[src/rtl/alu_op_sequencer.sv]
// Sequences one 8-bit ALU operation through the 4-bit nibble ALU.
// It loads A, then loads B and computes the low nibble, then computes the high nibble and registers the result and flags.
//
// state | meaning
// IDLE  | waiting for req, ready=1
// LDA   | operand A on alu_bus, alu_la strobe
// LOW   | operand B on alu_bus, alu_lb strobe, low nibble computed, carry latched
// HIGH  | high nibble computed with latched carry, result/flags registered
// DONE  | done pulse, ready=1, may accept the next req
module alu_op_sequencer (
    input  logic       clk,
    input  logic       reset,
    input  logic       req,
    input  logic [2:0] op,
    input  logic [7:0] opa,
    input  logic [7:0] opb,
    input  logic       cin,
    output logic       ready,
    output logic       done,
    output logic [7:0] res,
    output logic       res_we,
    output logic       flag_z,
    output logic       flag_n,
    output logic       flag_h,
    output logic       flag_c,
    output logic [7:0] alu_bus,
    output logic       alu_la,
    output logic       alu_lb,
    output logic       alu_res_oe,
    output logic       alu_r,
    output logic       alu_s,
    output logic       alu_v,
    output logic       alu_ne,
    output logic       alu_ci,
    output logic       alu_l,
    output logic       alu_h,
    input  logic [7:0] alu_result,
    input  logic       alu_carry,
    input  logic       alu_zero
);

    localparam logic [2:0] OP_ADD = 3'd0;
    localparam logic [2:0] OP_ADC = 3'd1;
    localparam logic [2:0] OP_SUB = 3'd2;
    localparam logic [2:0] OP_SBC = 3'd3;
    localparam logic [2:0] OP_AND = 3'd4;
    localparam logic [2:0] OP_XOR = 3'd5;
    localparam logic [2:0] OP_OR  = 3'd6;
    localparam logic [2:0] OP_CP  = 3'd7;

    typedef enum logic [2:0] {IDLE, LDA, LOW, HIGH, DONE} state_t;

    state_t     state, state_nxt;
    logic [2:0] op_q;
    logic [7:0] a_q, b_q;
    logic       cin_q;
    logic       hc;
    logic       accept;
    logic       is_sub, is_arith;
    logic       fn_r, fn_s, fn_ne, lo_ci;

    assign is_sub   = (op_q == OP_SUB) || (op_q == OP_SBC) || (op_q == OP_CP);
    assign is_arith = is_sub || (op_q == OP_ADD) || (op_q == OP_ADC);

    // Function select and low-nibble carry-in depend only on the captured op.
    always_comb begin
        fn_r  = 1'b0;
        fn_s  = 1'b0;
        fn_ne = 1'b0;
        lo_ci = 1'b0;
        case (op_q)
            OP_ADD: lo_ci = 1'b0;
            OP_ADC: lo_ci = cin_q;
            OP_SUB: begin fn_ne = 1'b1; lo_ci = 1'b1;   end
            OP_SBC: begin fn_ne = 1'b1; lo_ci = ~cin_q; end
            OP_CP:  begin fn_ne = 1'b1; lo_ci = 1'b1;   end
            OP_AND: fn_r = 1'b1;
            OP_XOR: fn_s = 1'b1;
            OP_OR:  begin fn_r = 1'b1; fn_s = 1'b1; end
            default: ;
        endcase
    end

    always_ff @(posedge clk) begin
        if (reset) begin
            state  <= IDLE;
            op_q   <= 3'd0;
            a_q    <= 8'd0;
            b_q    <= 8'd0;
            cin_q  <= 1'b0;
            hc     <= 1'b0;
            res    <= 8'd0;
            flag_z <= 1'b0;
            flag_n <= 1'b0;
            flag_h <= 1'b0;
            flag_c <= 1'b0;
        end else begin
            state <= state_nxt;
            if (accept) begin
                op_q  <= op;
                a_q   <= opa;
                b_q   <= opb;
                cin_q <= cin;
            end
            if (state == LOW)
                hc <= alu_carry;
            if (state == HIGH) begin
                res    <= alu_result;
                flag_z <= alu_zero;
                flag_n <= is_sub;
                flag_h <= is_arith ? hc : (op_q == OP_AND);
                flag_c <= is_arith ? alu_carry : 1'b0;
            end
        end
    end

    always_comb begin
        state_nxt  = state;
        accept     = 1'b0;
        ready      = 1'b0;
        done       = 1'b0;
        res_we     = 1'b0;
        alu_bus    = 8'd0;
        alu_la     = 1'b0;
        alu_lb     = 1'b0;
        alu_res_oe = 1'b0;
        alu_r      = 1'b0;
        alu_s      = 1'b0;
        alu_v      = 1'b0;
        alu_ne     = 1'b0;
        alu_ci     = 1'b0;
        alu_l      = 1'b0;
        alu_h      = 1'b0;
        case (state)
            IDLE: begin
                ready     = 1'b1;
                accept    = req;
                state_nxt = req ? LDA : IDLE;
            end
            LDA: begin
                alu_bus   = a_q;
                alu_la    = 1'b1;
                state_nxt = LOW;
            end
            LOW: begin
                alu_bus    = b_q;
                alu_lb     = 1'b1;
                alu_l      = 1'b1;
                alu_res_oe = 1'b1;
                alu_r      = fn_r;
                alu_s      = fn_s;
                alu_ne     = fn_ne;
                alu_ci     = lo_ci;
                state_nxt  = HIGH;
            end
            HIGH: begin
                alu_h      = 1'b1;
                alu_res_oe = 1'b1;
                alu_r      = fn_r;
                alu_s      = fn_s;
                alu_ne     = fn_ne;
                alu_ci     = hc;
                state_nxt  = DONE;
            end
            DONE: begin
                done      = 1'b1;
                ready     = 1'b1;
                res_we    = (op_q != OP_CP);
                accept    = req;
                state_nxt = req ? LDA : IDLE;
            end
            default: state_nxt = IDLE;
        endcase
    end

endmodule

[config.mk]
export PLATFORM = ihp-sg13g2
export DESIGN_NAME = alu_op_sequencer
export DESIGN_NICKNAME = d
export VERILOG_FILES = /design/src/rtl/alu_op_sequencer.sv
export SDC_FILE = /design/constraint.sdc
export NUM_CORES = 1
export LEC_CHECK = 0
export BUFFER_PORTS_ARGS = -buffer_cell sg13g2_buf_2
export CAP_MARGIN = 0
export CORE_MARGIN = 20
export CORE_UTILIZATION = 52
export DETAILED_ROUTE_END_ITERATION = 6
export PLACE_DENSITY = 0.82
export SYNTH_ARGS = -nofsm -noshare
export SYNTH_HDL_FRONTEND = slang
export SYNTH_SLANG_ARGS = --single-unit
[constraint.sdc]
create_clock -name clk -period 0.95 [get_ports clk]
set_input_delay 0.285 -clock clk [delete_from_list [all_inputs] [get_ports clk]]
set_output_delay 0.285 -clock clk [all_outputs]
set_load 0.05 [all_outputs]
==> reports/metrics.yaml, run 1 <==
run_status:
  run_status: "finished with violations"
  violations: "setup timing"
floorplan:
  initial_core_util_pct: 56.2
  core_region_area_mm2: 0.00613
  ios: 66
  die_h_um: 121
  die_width_um: 121
  nWellTaps: 0
  die_area_mm2: 0.0147
  num_rows: 20
worst_setup_path:
  r2r_cells: 8
  path_class: "reg -> out"
  end_kind: "output port"
  r2r_setup_slack_ns: -0.30
  startpoint_type: "register"
  timing.rr.end: "flag_c"
  critPathMaxFanout: 8
  r2r_start: "state[0]"
  cp.required_ns: 0.66
  cp_data_arrival_time_ns: 1.05
route:
  drc: 0
  via_count: 2552
  wl_mm: 13.6
  metal3WireLength_mm: 5.15
  dr_wl_metal4_mm: 1.81
  drtIter0Drc: 264
  dr.pass1.iters: 4
  ant_nets: 0
  wl_metal2_mm: 6.63
  wl_per_cell_um: 36.1
  drt-vias-per-instance: 6.77
clocking:
  numCtsBuffers: 9
  cts-root-buf: "buf_4"
  clock-sinks: 36
  clkLatencyLatePin_ns: 0.24
  clk_pin_slew_worst_paths_ns: 0.05
  cts_tree: "built"
  clock_path_buffers: 2
  h-tree-depth: 3
  hold_buffers: 0
yosys:
  ys_ff_latch: 36
  ys.flop_type: "dfrbpq_1"
  avgSynthCellArea_um2: 16.0
  synth_warnings: 1
  ys_types: 29
  syn-cell-area_mm2: 0.00344
  ys_seq_area_share_pct: 51.2
  syn_inst: 215
layout:
  layout_commonest_cell: "buf_2"
  synthToLayoutAreaGrowth_pct: 66.8
  fillers: 130
  nets: 405
  seq_area_mm2: 0.00178
  layout_common_cells: "61 x buf_2, 36 x tiehi, 33 x buf_8"
  diodes: 0
  fin_util_pct: 93.7
  drive_above_1_share_pct: 44.3
  multi_input_area_mm2: 0.00150
power:
  p_leak_nw: 99.4
  power_density_mw_per_mm2: 705
  p_total_w: 0.00405
  peakVddDrop_uv: 6120
global_route:
  use_metal2_pct: 27.4
  antenna_found_initial: 0
  grt_pass1_wl_mm: 15.6
  use_metal4_pct: 0.722
  grt_pass1_vias: 2188
  grt_max_degree: 9
  top_usage_layer: "Metal2"
  gr-usage-metal3_pct: 13.8
  overflow: 0
  grtUsageTotal_pct: 10.0
sta:
  hold_violations: 0
  finalSetupViolations: 37
  fmax_ghz: 0.750
  fin_crit_sh_pct: 140
  worst_pin_slew_ns: 0.180
  drv_fanout: 0
  period_minus_slack_ns: 1.33
  fin_hold_ws_ns: 0.217
  slew_headroom_pct: 92.8
  finClkSkew_ns: 0.0103
  timing.final.ws_setup_ns: -0.384
  maxSlewViolCount: 0
  rsz0062_at_grt: "yes"
placement:
  dpl.hpwl_mm: 6.02
  gp_routability_congestion: 0.501
  dp_slack_ns: -0.0912
  io_buffers: 64
min_path:
  hold_depth: 3
  hp-start: "opa[3]"
  hp-class: "in -> reg"
  min_to: "a_q[3]"
job:
  drv_cap: 0
==> worst max-delay path, stage by stage, from the launching register on <==
cell and delay (ns):
dfrbpq_2 0.22, nor2b_2 0.16, buf_8 0.11, a22oi_1 0.11, nor2_2 0.10, buf_8 0.10
==> metal layers <==
metal   part of all wire [%]  up-vias
Metal5                  0.18        -
Metal2                    49     1247
Metal4                    13        6
Metal1                     -     1056
Metal3                    38      243
==> power by group <==
| part | internal [W] | total [W] | switching [W] |
|---|---|---|---|
| clock network | 0.000397 | 0.000854 | 0.000458 |
| registers | 0.00215 | 0.00220 | 0.0000494 |
| logic | 0.000494 | 0.000994 | 0.000500 |
==> flip-flops by register name, indices dropped and copies added (netlist names) <==
| name | count |
|---|---|
| cin_q | 1 |
| op_q | 3 |
| res | 8 |
| flag_z | 1 |
| a_q | 8 |
| flag_n | 1 |
| flag_h | 1 |
| b_q | 8 |
| hc | 1 |
| flag_c | 1 |
| state | 3 |
==> area by class of cell <==
class	count	share of cell area, %
Clock buffer	12	2.65
Clock inverter	4	0.379
Inverter	9	1.30
Multi-Input combinational cell	145	26.0
Sequential cell	36	30.9
Tie cell	37	4.67
Timing Repair Buffer	134	34.0
==> kinds of logic after synthesis <==
family | synth area share (%)
buf+inv | 9.64
other cells | 0.422
compound gates | 19.4
xor+xnor | 0.422
simple gates | 18.9
flops | 51.2
==> synthesized netlist by cell type, drive strengths merged (2+ instances only) <==
| cell type | n | share of area (%) |
|---|---|---|
| a21o | 2 | 0.74 |
| a21oi | 35 | 9.2 |
| a221oi | 2 | 0.84 |
| a22oi | 9 | 2.8 |
| and2 | 2 | 0.53 |
| buf | 23 | 8.0 |
| dfrbpq | 36 | 51 |
| inv | 9 | 1.6 |
| nand2 | 13 | 2.7 |
| nand2b | 3 | 0.95 |
| nand3 | 29 | 7.6 |
| nand3b | 3 | 1.1 |
| nor2 | 13 | 2.7 |
| nor2b | 5 | 1.4 |
| nor3 | 3 | 0.79 |
| o21ai | 22 | 5.8 |
==> stage by stage <==
stage          area, µm²  setup TNS (ns)  instances
2_1_floorplan       3830           -1.35        250
3_3_place_gp        4520          -0.403        339
3_5_place_dp        4520          -0.806        339
4_1_cts             5410           -5.45        370
5_1_grt             5740          -11.34        377
6_report            5740           -9.86        377
==> worst max-delay path by stage <==
stage / from / end / slack (ns) / cells past startpoint
finish: state[0] / alu_bus[4] / -0.38 / 5
global route: op_q[1] / alu_ci / -0.46 / 4
CTS: op_q[0] / alu_ci / -0.30 / 5
detailed placement: state[0] / alu_bus[4] / -0.09 / 5
global placement: state[0] / alu_bus[7] / -0.04 / 5
floorplan: op_q[0] / alu_ci / -0.27 / 4
==> what timing repair did <==
action,CTS,global route
setup buffers,16,13
pin swaps,19,25
gates resized for setup,84,43
endpoints found under the setup margin,30,54
Power figures use the tool's default switching activity.
==> run 2: changes to the inputs <==
- CELL_PAD_IN_SITES_DETAIL_PLACEMENT: unset -> 1
- CELL_PAD_IN_SITES_GLOBAL_PLACEMENT: unset -> 2
- CORE_UTILIZATION: 52 -> 32
- PLACE_DENSITY: 0.82 -> 0.8
==> run 2 against run 1 <==
Effect of this change:
- core utilization decreased by 37 points
- non-clock buffer count decreased by 3
- the run still ends with setup timing unresolved
- flip-flop and latch count unchanged
- global-route usage decreased by 3.6 points
- sequential power about the same
- clock power decreased by 7.7%
- sequential share of layout area decreased by 0.28 points
- register-to-register slack improved by 0.19 ns
- worst setup slack improved by 0.044 ns
- final area increased by 0.82%
- critical path depth decreased by 1
- critical endpoint is now alu_ci
==> reports/metrics.yaml, run 2 (synthesized netlist as in run 1, its figures left out) <==
clocking:
  clock-sinks: 36
  clkLatencyLatePin_ns: 0.23
  numCtsBuffers: 9
  cts_tree: "built"
  clk_pin_slew_worst_paths_ns: 0.05
  clock_path_buffers: 2
  hold_buffers: 0
  cts-root-buf: "buf_4"
  h-tree-depth: 3
layout:
  synthToLayoutAreaGrowth_pct: 68.2
  layout_commonest_cell: "buf_2"
  layout_common_cells: "60 x buf_2, 36 x tiehi, 30 x dfrbpq_1"
  finalInstanceArea_mm2: 0.00579
  fin_util_pct: 57.1
  diodes: 0
  nets: 402
  drive_above_1_share_pct: 40.9
  fillers: 682
  seq_area_mm2: 0.00177
  multi_input_area_mm2: 0.00144
  top_regs: "a_q x8, b_q x8, res x8"
global_route:
  antenna_found_initial: 0
  grt_pass1_vias: 2083
  grtUsageTotal_pct: 6.39
  grt_pass1_wl_mm: 14.2
  overflow: 0
  grt_max_degree: 9
worst_setup_path:
  cp_cell_sequence: "and2_1, a22oi_1, a221oi_1, buf_4"
  r2r_start: "state[0]"
  cpMaxStageDelayCell: "dfrbpq_2"
  startpoint_type: "register"
  path_buf_inv: 1
  critPathTopFamily: "compound AO/OA/AOI/OAI gates"
  startpoint: "op_q[0]"
  cp_data_arrival_time_ns: 1.01
  slowest_delay_ns: 0.23
  path_class: "reg -> out"
  cp.required_ns: 0.66
  end_kind: "output port"
  critPathMaxFanout: 5
sta:
  fin_hold_ws_ns: 0.202
  fin_tns_setup_ns: -6.90
  finClkSkew_ns: 0.00846
  finalSetupViolations: 52
  fin_crit_sh_pct: 136
  fmax_ghz: 0.775
  period_minus_slack_ns: 1.29
  drv_fanout: 0
  rsz0062_at_grt: "yes"
  slew_headroom_pct: 93.4
  maxSlewViolCount: 0
  hold_violations: 0
  worst_pin_slew_ns: 0.166
  timing.final.ws_setup_ns: -0.340
floorplan:
  nWellTaps: 0
  die_area_mm2: 0.0207
  ios: 66
  die_h_um: 144
  core_region_area_mm2: 0.0101
  initial_core_util_pct: 34.0
  die_width_um: 144
  num_rows: 26
power:
  share_seq_of_total_power_pct: 55.6
  power.switching_w: 0.000878
  p_total_w: 0.00396
  p_leak_nw: 288
  power_density_mw_per_mm2: 684
  combPwrFrac_pct: 24.5
  p_int_w: 0.00308
  p_sw_share_pct: 22.2
  peakVddDrop_uv: 7590
  clock_power_share_pct: 19.9
route:
  drc: 0
  wl_per_cell_um: 27.6
  ant_nets: 0
  via_count: 2018
  dr.pass1.iters: 4
  drt-vias-per-instance: 5.40
  wl_mm: 10.3
  drtIter0Drc: 96
run_status:
  violations: "setup timing"
  run_status: "finished with violations"
placement:
  dpl.hpwl_mm: 7.19
  io_buffers: 64
  gp_routability_congestion: 0.485
  placed_area_mm2: 0.00455
min_path:
  hp-start: "reset"
  hp-class: "in -> reg"
job:
  drv_cap: 0
## run 2: cell count changes in the layout (fill, tap and decap cells not counted), moves of 3 or more
cell     before  now
nand2_1       3    8
nand2_2      10    5
buf_1        31   28
buf_16        8   13
buf_8        33   29
## run 2: repair_timing
| item | 4_1_cts | 5_1_grt |
|---|---|---|
| resized for setup | 83 | 34 |
| setup buffers | 11 | 9 |
| pin swaps | 21 | 31 |
| endpoints found under the setup margin | 46 | 53 |
## run 2: per-layer routing
layer / share of wire (%) / track usage [%] / routed length (µm) / up-vias
Metal3: 42 / 9.96 / 4280 / 43
Metal1: - / - / - / 1054
Metal2: 56 / 16.3 / 5820 / 921
Metal4: 2.1 / 0.0458 / 219 / 0
Metal5: 0 / 0 / 0 / -
## run 2: final timing paths
check	depth (start not counted)	endpoint	slack, ns
max reg2reg	6	op_q[2]	-0.11
min reg2reg	2	res[7]	0.29
min	2	res[0]	0.20
max	4	alu_ci	-0.34
## run 2: area by class of cell
type	instances	area share, %
Clock buffer	12	2.63
Clock inverter	4	0.376
Inverter	9	1.35
Multi-Input combinational cell	145	24.8
Sequential cell	36	30.6
Tie cell	37	4.64
Timing Repair Buffer	131	35.5
## run 2: worst reg2reg max path: cells and delay by family, from the launching register on
| kind | cells | stage delay [ns] |
|---|---|---|
| simple gates | 1 | 0.14 |
| buf+inv | 3 | 0.34 |
| compound gates | 2 | 0.27 |
| flops | 1 | 0.20 |
## run 2: power groups by stage
stage | sequential (W) | clock [W] | combinational, W
floorplan | 0.00222 | 0 | 0.000406
global placement | 0.00222 | 0 | 0.000562
detailed placement | 0.00222 | 0 | 0.000567
CTS | 0.00220 | 0.000810 | 0.000840
global route | 0.00220 | 0.000871 | 0.00103
finish | 0.00220 | 0.000788 | 0.000971
## run 2: metrics by stage
step,setup WS (ns),instances
global route,-0.408,374
detailed placement,-0.0857,343
floorplan,-0.267,250
global placement,-0.0588,343
CTS,-0.323,370
finish,-0.340,374
==> run 3: changes to the inputs <==
- CORE_ASPECT_RATIO: unset -> 2
==> run 3 against run 2 <==
Effect of this change:
- the flow still finishes with violations (setup timing)
- hold slack improved by 0.082 ns
- routed wire length shrank 5.8%
- combinational power shrank 8.5%
- sequential power barely moved
- total power increased by 8.1%
- core utilization is 4.0 points lower
- sequential share of layout area is 1.2 points higher
- clock skew down 0.0045 ns
- critical path type unchanged
==> reports/metrics.yaml, run 3 (synthesized netlist as in run 1, its figures left out) <==
global_route:
  gr-usage-metal3_pct: 7.34
  grt_max_degree: 9
  antenna_found_initial: 0
  use_metal2_pct: 20.3
  overflow: 0
  grt_pass1_wl_mm: 14.3
  grt_pass1_vias: 2040
  use_metal4_pct: 0
  grtUsageTotal_pct: 6.49
  top_usage_layer: "Metal2"
route:
  wl_mm: 9.72
  ant_nets: 0
  wl_per_cell_um: 26.9
  drt-vias-per-instance: 5.33
  drc: 0
  dr.pass1.iters: 4
  drtIter0Drc: 75
  via_count: 1928
sta:
  fin_tns_setup_ns: -4.25
  timing.final.ws_setup_ns: -0.274
  drv_fanout: 0
  hold_violations: 0
  period_minus_slack_ns: 1.22
  maxSlewViolCount: 0
  fmax_ghz: 0.817
  fin_crit_sh_pct: 129
  finClkSkew_ns: 0.00392
  slew_headroom_pct: 92.6
  finalSetupViolations: 25
  rsz0062_at_grt: "yes"
  worst_pin_slew_ns: 0.187
layout:
  top_regs: "a_q x8, b_q x8, res x8"
  diodes: 0
  layout_commonest_cell: "buf_2"
  synthToLayoutAreaGrowth_pct: 61.7
  nets: 390
  layout_common_cells: "56 x buf_2, 36 x tiehi, 36 x buf_8"
  drive_above_1_share_pct: 37.8
  fin_cells: 362
clocking:
  numCtsBuffers: 9
  cts-root-buf: "buf_8"
  clkLatencyLatePin_ns: 0.17
  h-tree-depth: 3
  clock_path_buffers: 2
  clock-sinks: 36
  clk_pin_slew_worst_paths_ns: 0.03
  cts_tree: "built"
power:
  peakVddDrop_uv: 9690
  p_int_w: 0.00337
  clock_power_share_pct: 27.7
  p_leak_nw: 321
  power_density_mw_per_mm2: 769
  share_seq_of_total_power_pct: 51.5
  p_sw_share_pct: 21.2
  power.switching_w: 0.000907
  combPwrFrac_pct: 20.8
job:
  drv_cap: 0
worst_setup_path:
  cp.required_ns: 0.66
  r2r_setup_slack_ns: -0.05
  startpoint_type: "register"
  path_class: "reg -> out"
  path_buf_inv: 3
  critPathTopFamily: "buffers and inverters"
  r2r_start: "state[0]"
  slowest_delay_ns: 0.20
  r2r_cells: 6
  critPathMaxFanout: 3
  end_kind: "output port"
  cpMaxStageDelayCell: "dfrbpq_2"
  timing.rr.end: "b_q[5]"
  cp_data_arrival_time_ns: 0.94
  cp_common_cell: "buf_8"
  cp_cell_sequence: "buf_8, or2_1, inv_4, nand2_2, a21oi_2, buf_8"
min_path:
  hold_depth: 3
  hp-start: "op[1]"
  hp-class: "in -> reg"
  min_to: "op_q[1]"
floorplan:
  die_area_mm2: 0.0212
  nWellTaps: 0
  core_region_area_mm2: 0.0105
  initial_core_util_pct: 32.9
  die_width_um: 113
  ios: 66
  num_rows: 38
  die_h_um: 187
placement:
  numPlacedInstances: 337
  gp_routability_congestion: 0.499
  dpl.hpwl_mm: 7.47
  io_buffers: 64
run_status:
  run_status: "finished with violations"
  violations: "setup timing"
-- run 3: worst reg2reg max path, stage delays in order (launching register included) --
cell      delay (ns)
dfrbpq_2        0.20
buf_8           0.08
or2_1           0.14
buf_4           0.12
buf_4           0.10
o21ai_1         0.14
a21oi_1         0.09
-- run 3: how the worst max path moves through the flow --
stage                        start          to  cells past startpoint
after detailed placement  state[0]  alu_bus[4]                      5
final                     state[0]      res_we                      6
after global routing       op_q[2]      alu_ci                      4
after global placement    state[0]  alu_bus[4]                      5
after floorplan            op_q[0]      alu_ci                      4
after CTS                  op_q[1]      alu_ci                      4
-- run 3: power by group through the flow --
stage               Clock [W]  Sequential, W  Combinational, W
floorplan                   0        0.00222          0.000406
global placement            0        0.00221          0.000569
detailed placement          0        0.00222          0.000573
CTS                   0.00121        0.00220          0.000736
global route          0.00127        0.00221          0.000947
finish                0.00119        0.00220          0.000888
-- run 3: layer usage --
layer   up-vias  routed length (µm)
Metal4        0                  88
Metal1     1034                   -
Metal3       20                3170
Metal5        -                   0
Metal2      874                6460
-- run 3: area by class of cell --
class	instances	area, µm²
Multi-Input combinational cell	145	1410
Sequential cell	36	1770
Clock inverter	4	21.8
Fill cell	730	4910
Inverter	9	74.4
Timing Repair Buffer	119	1790
Tie cell	37	269
Clock buffer	12	234
-- run 3: stage by stage --
| stage | total power [W] | hold slack [ns] | instance area (µm²) | worst slack (ns) | util [%] |
|---|---|---|---|---|---|
| floorplan | 0.00263 | 0.285 | 3830 | -0.267 | - |
| global placement | 0.00278 | 0.284 | 4500 | -0.0947 | 43.0 |
| detailed placement | 0.00279 | 0.289 | 4500 | -0.103 | 43.0 |
| CTS | 0.00415 | 0.275 | 5260 | -0.262 | 50.2 |
| global route | 0.00443 | 0.276 | 5570 | -0.334 | 53.1 |
| finish | 0.00428 | 0.284 | 5570 | -0.274 | 53.1 |
-- run 3: timing repair --
action                     CTS  global route
setup endpoints to repair   41            49
hold buffers                 0             0
resized for setup           62            33
setup buffers                6             9
pin swaps                    5            26
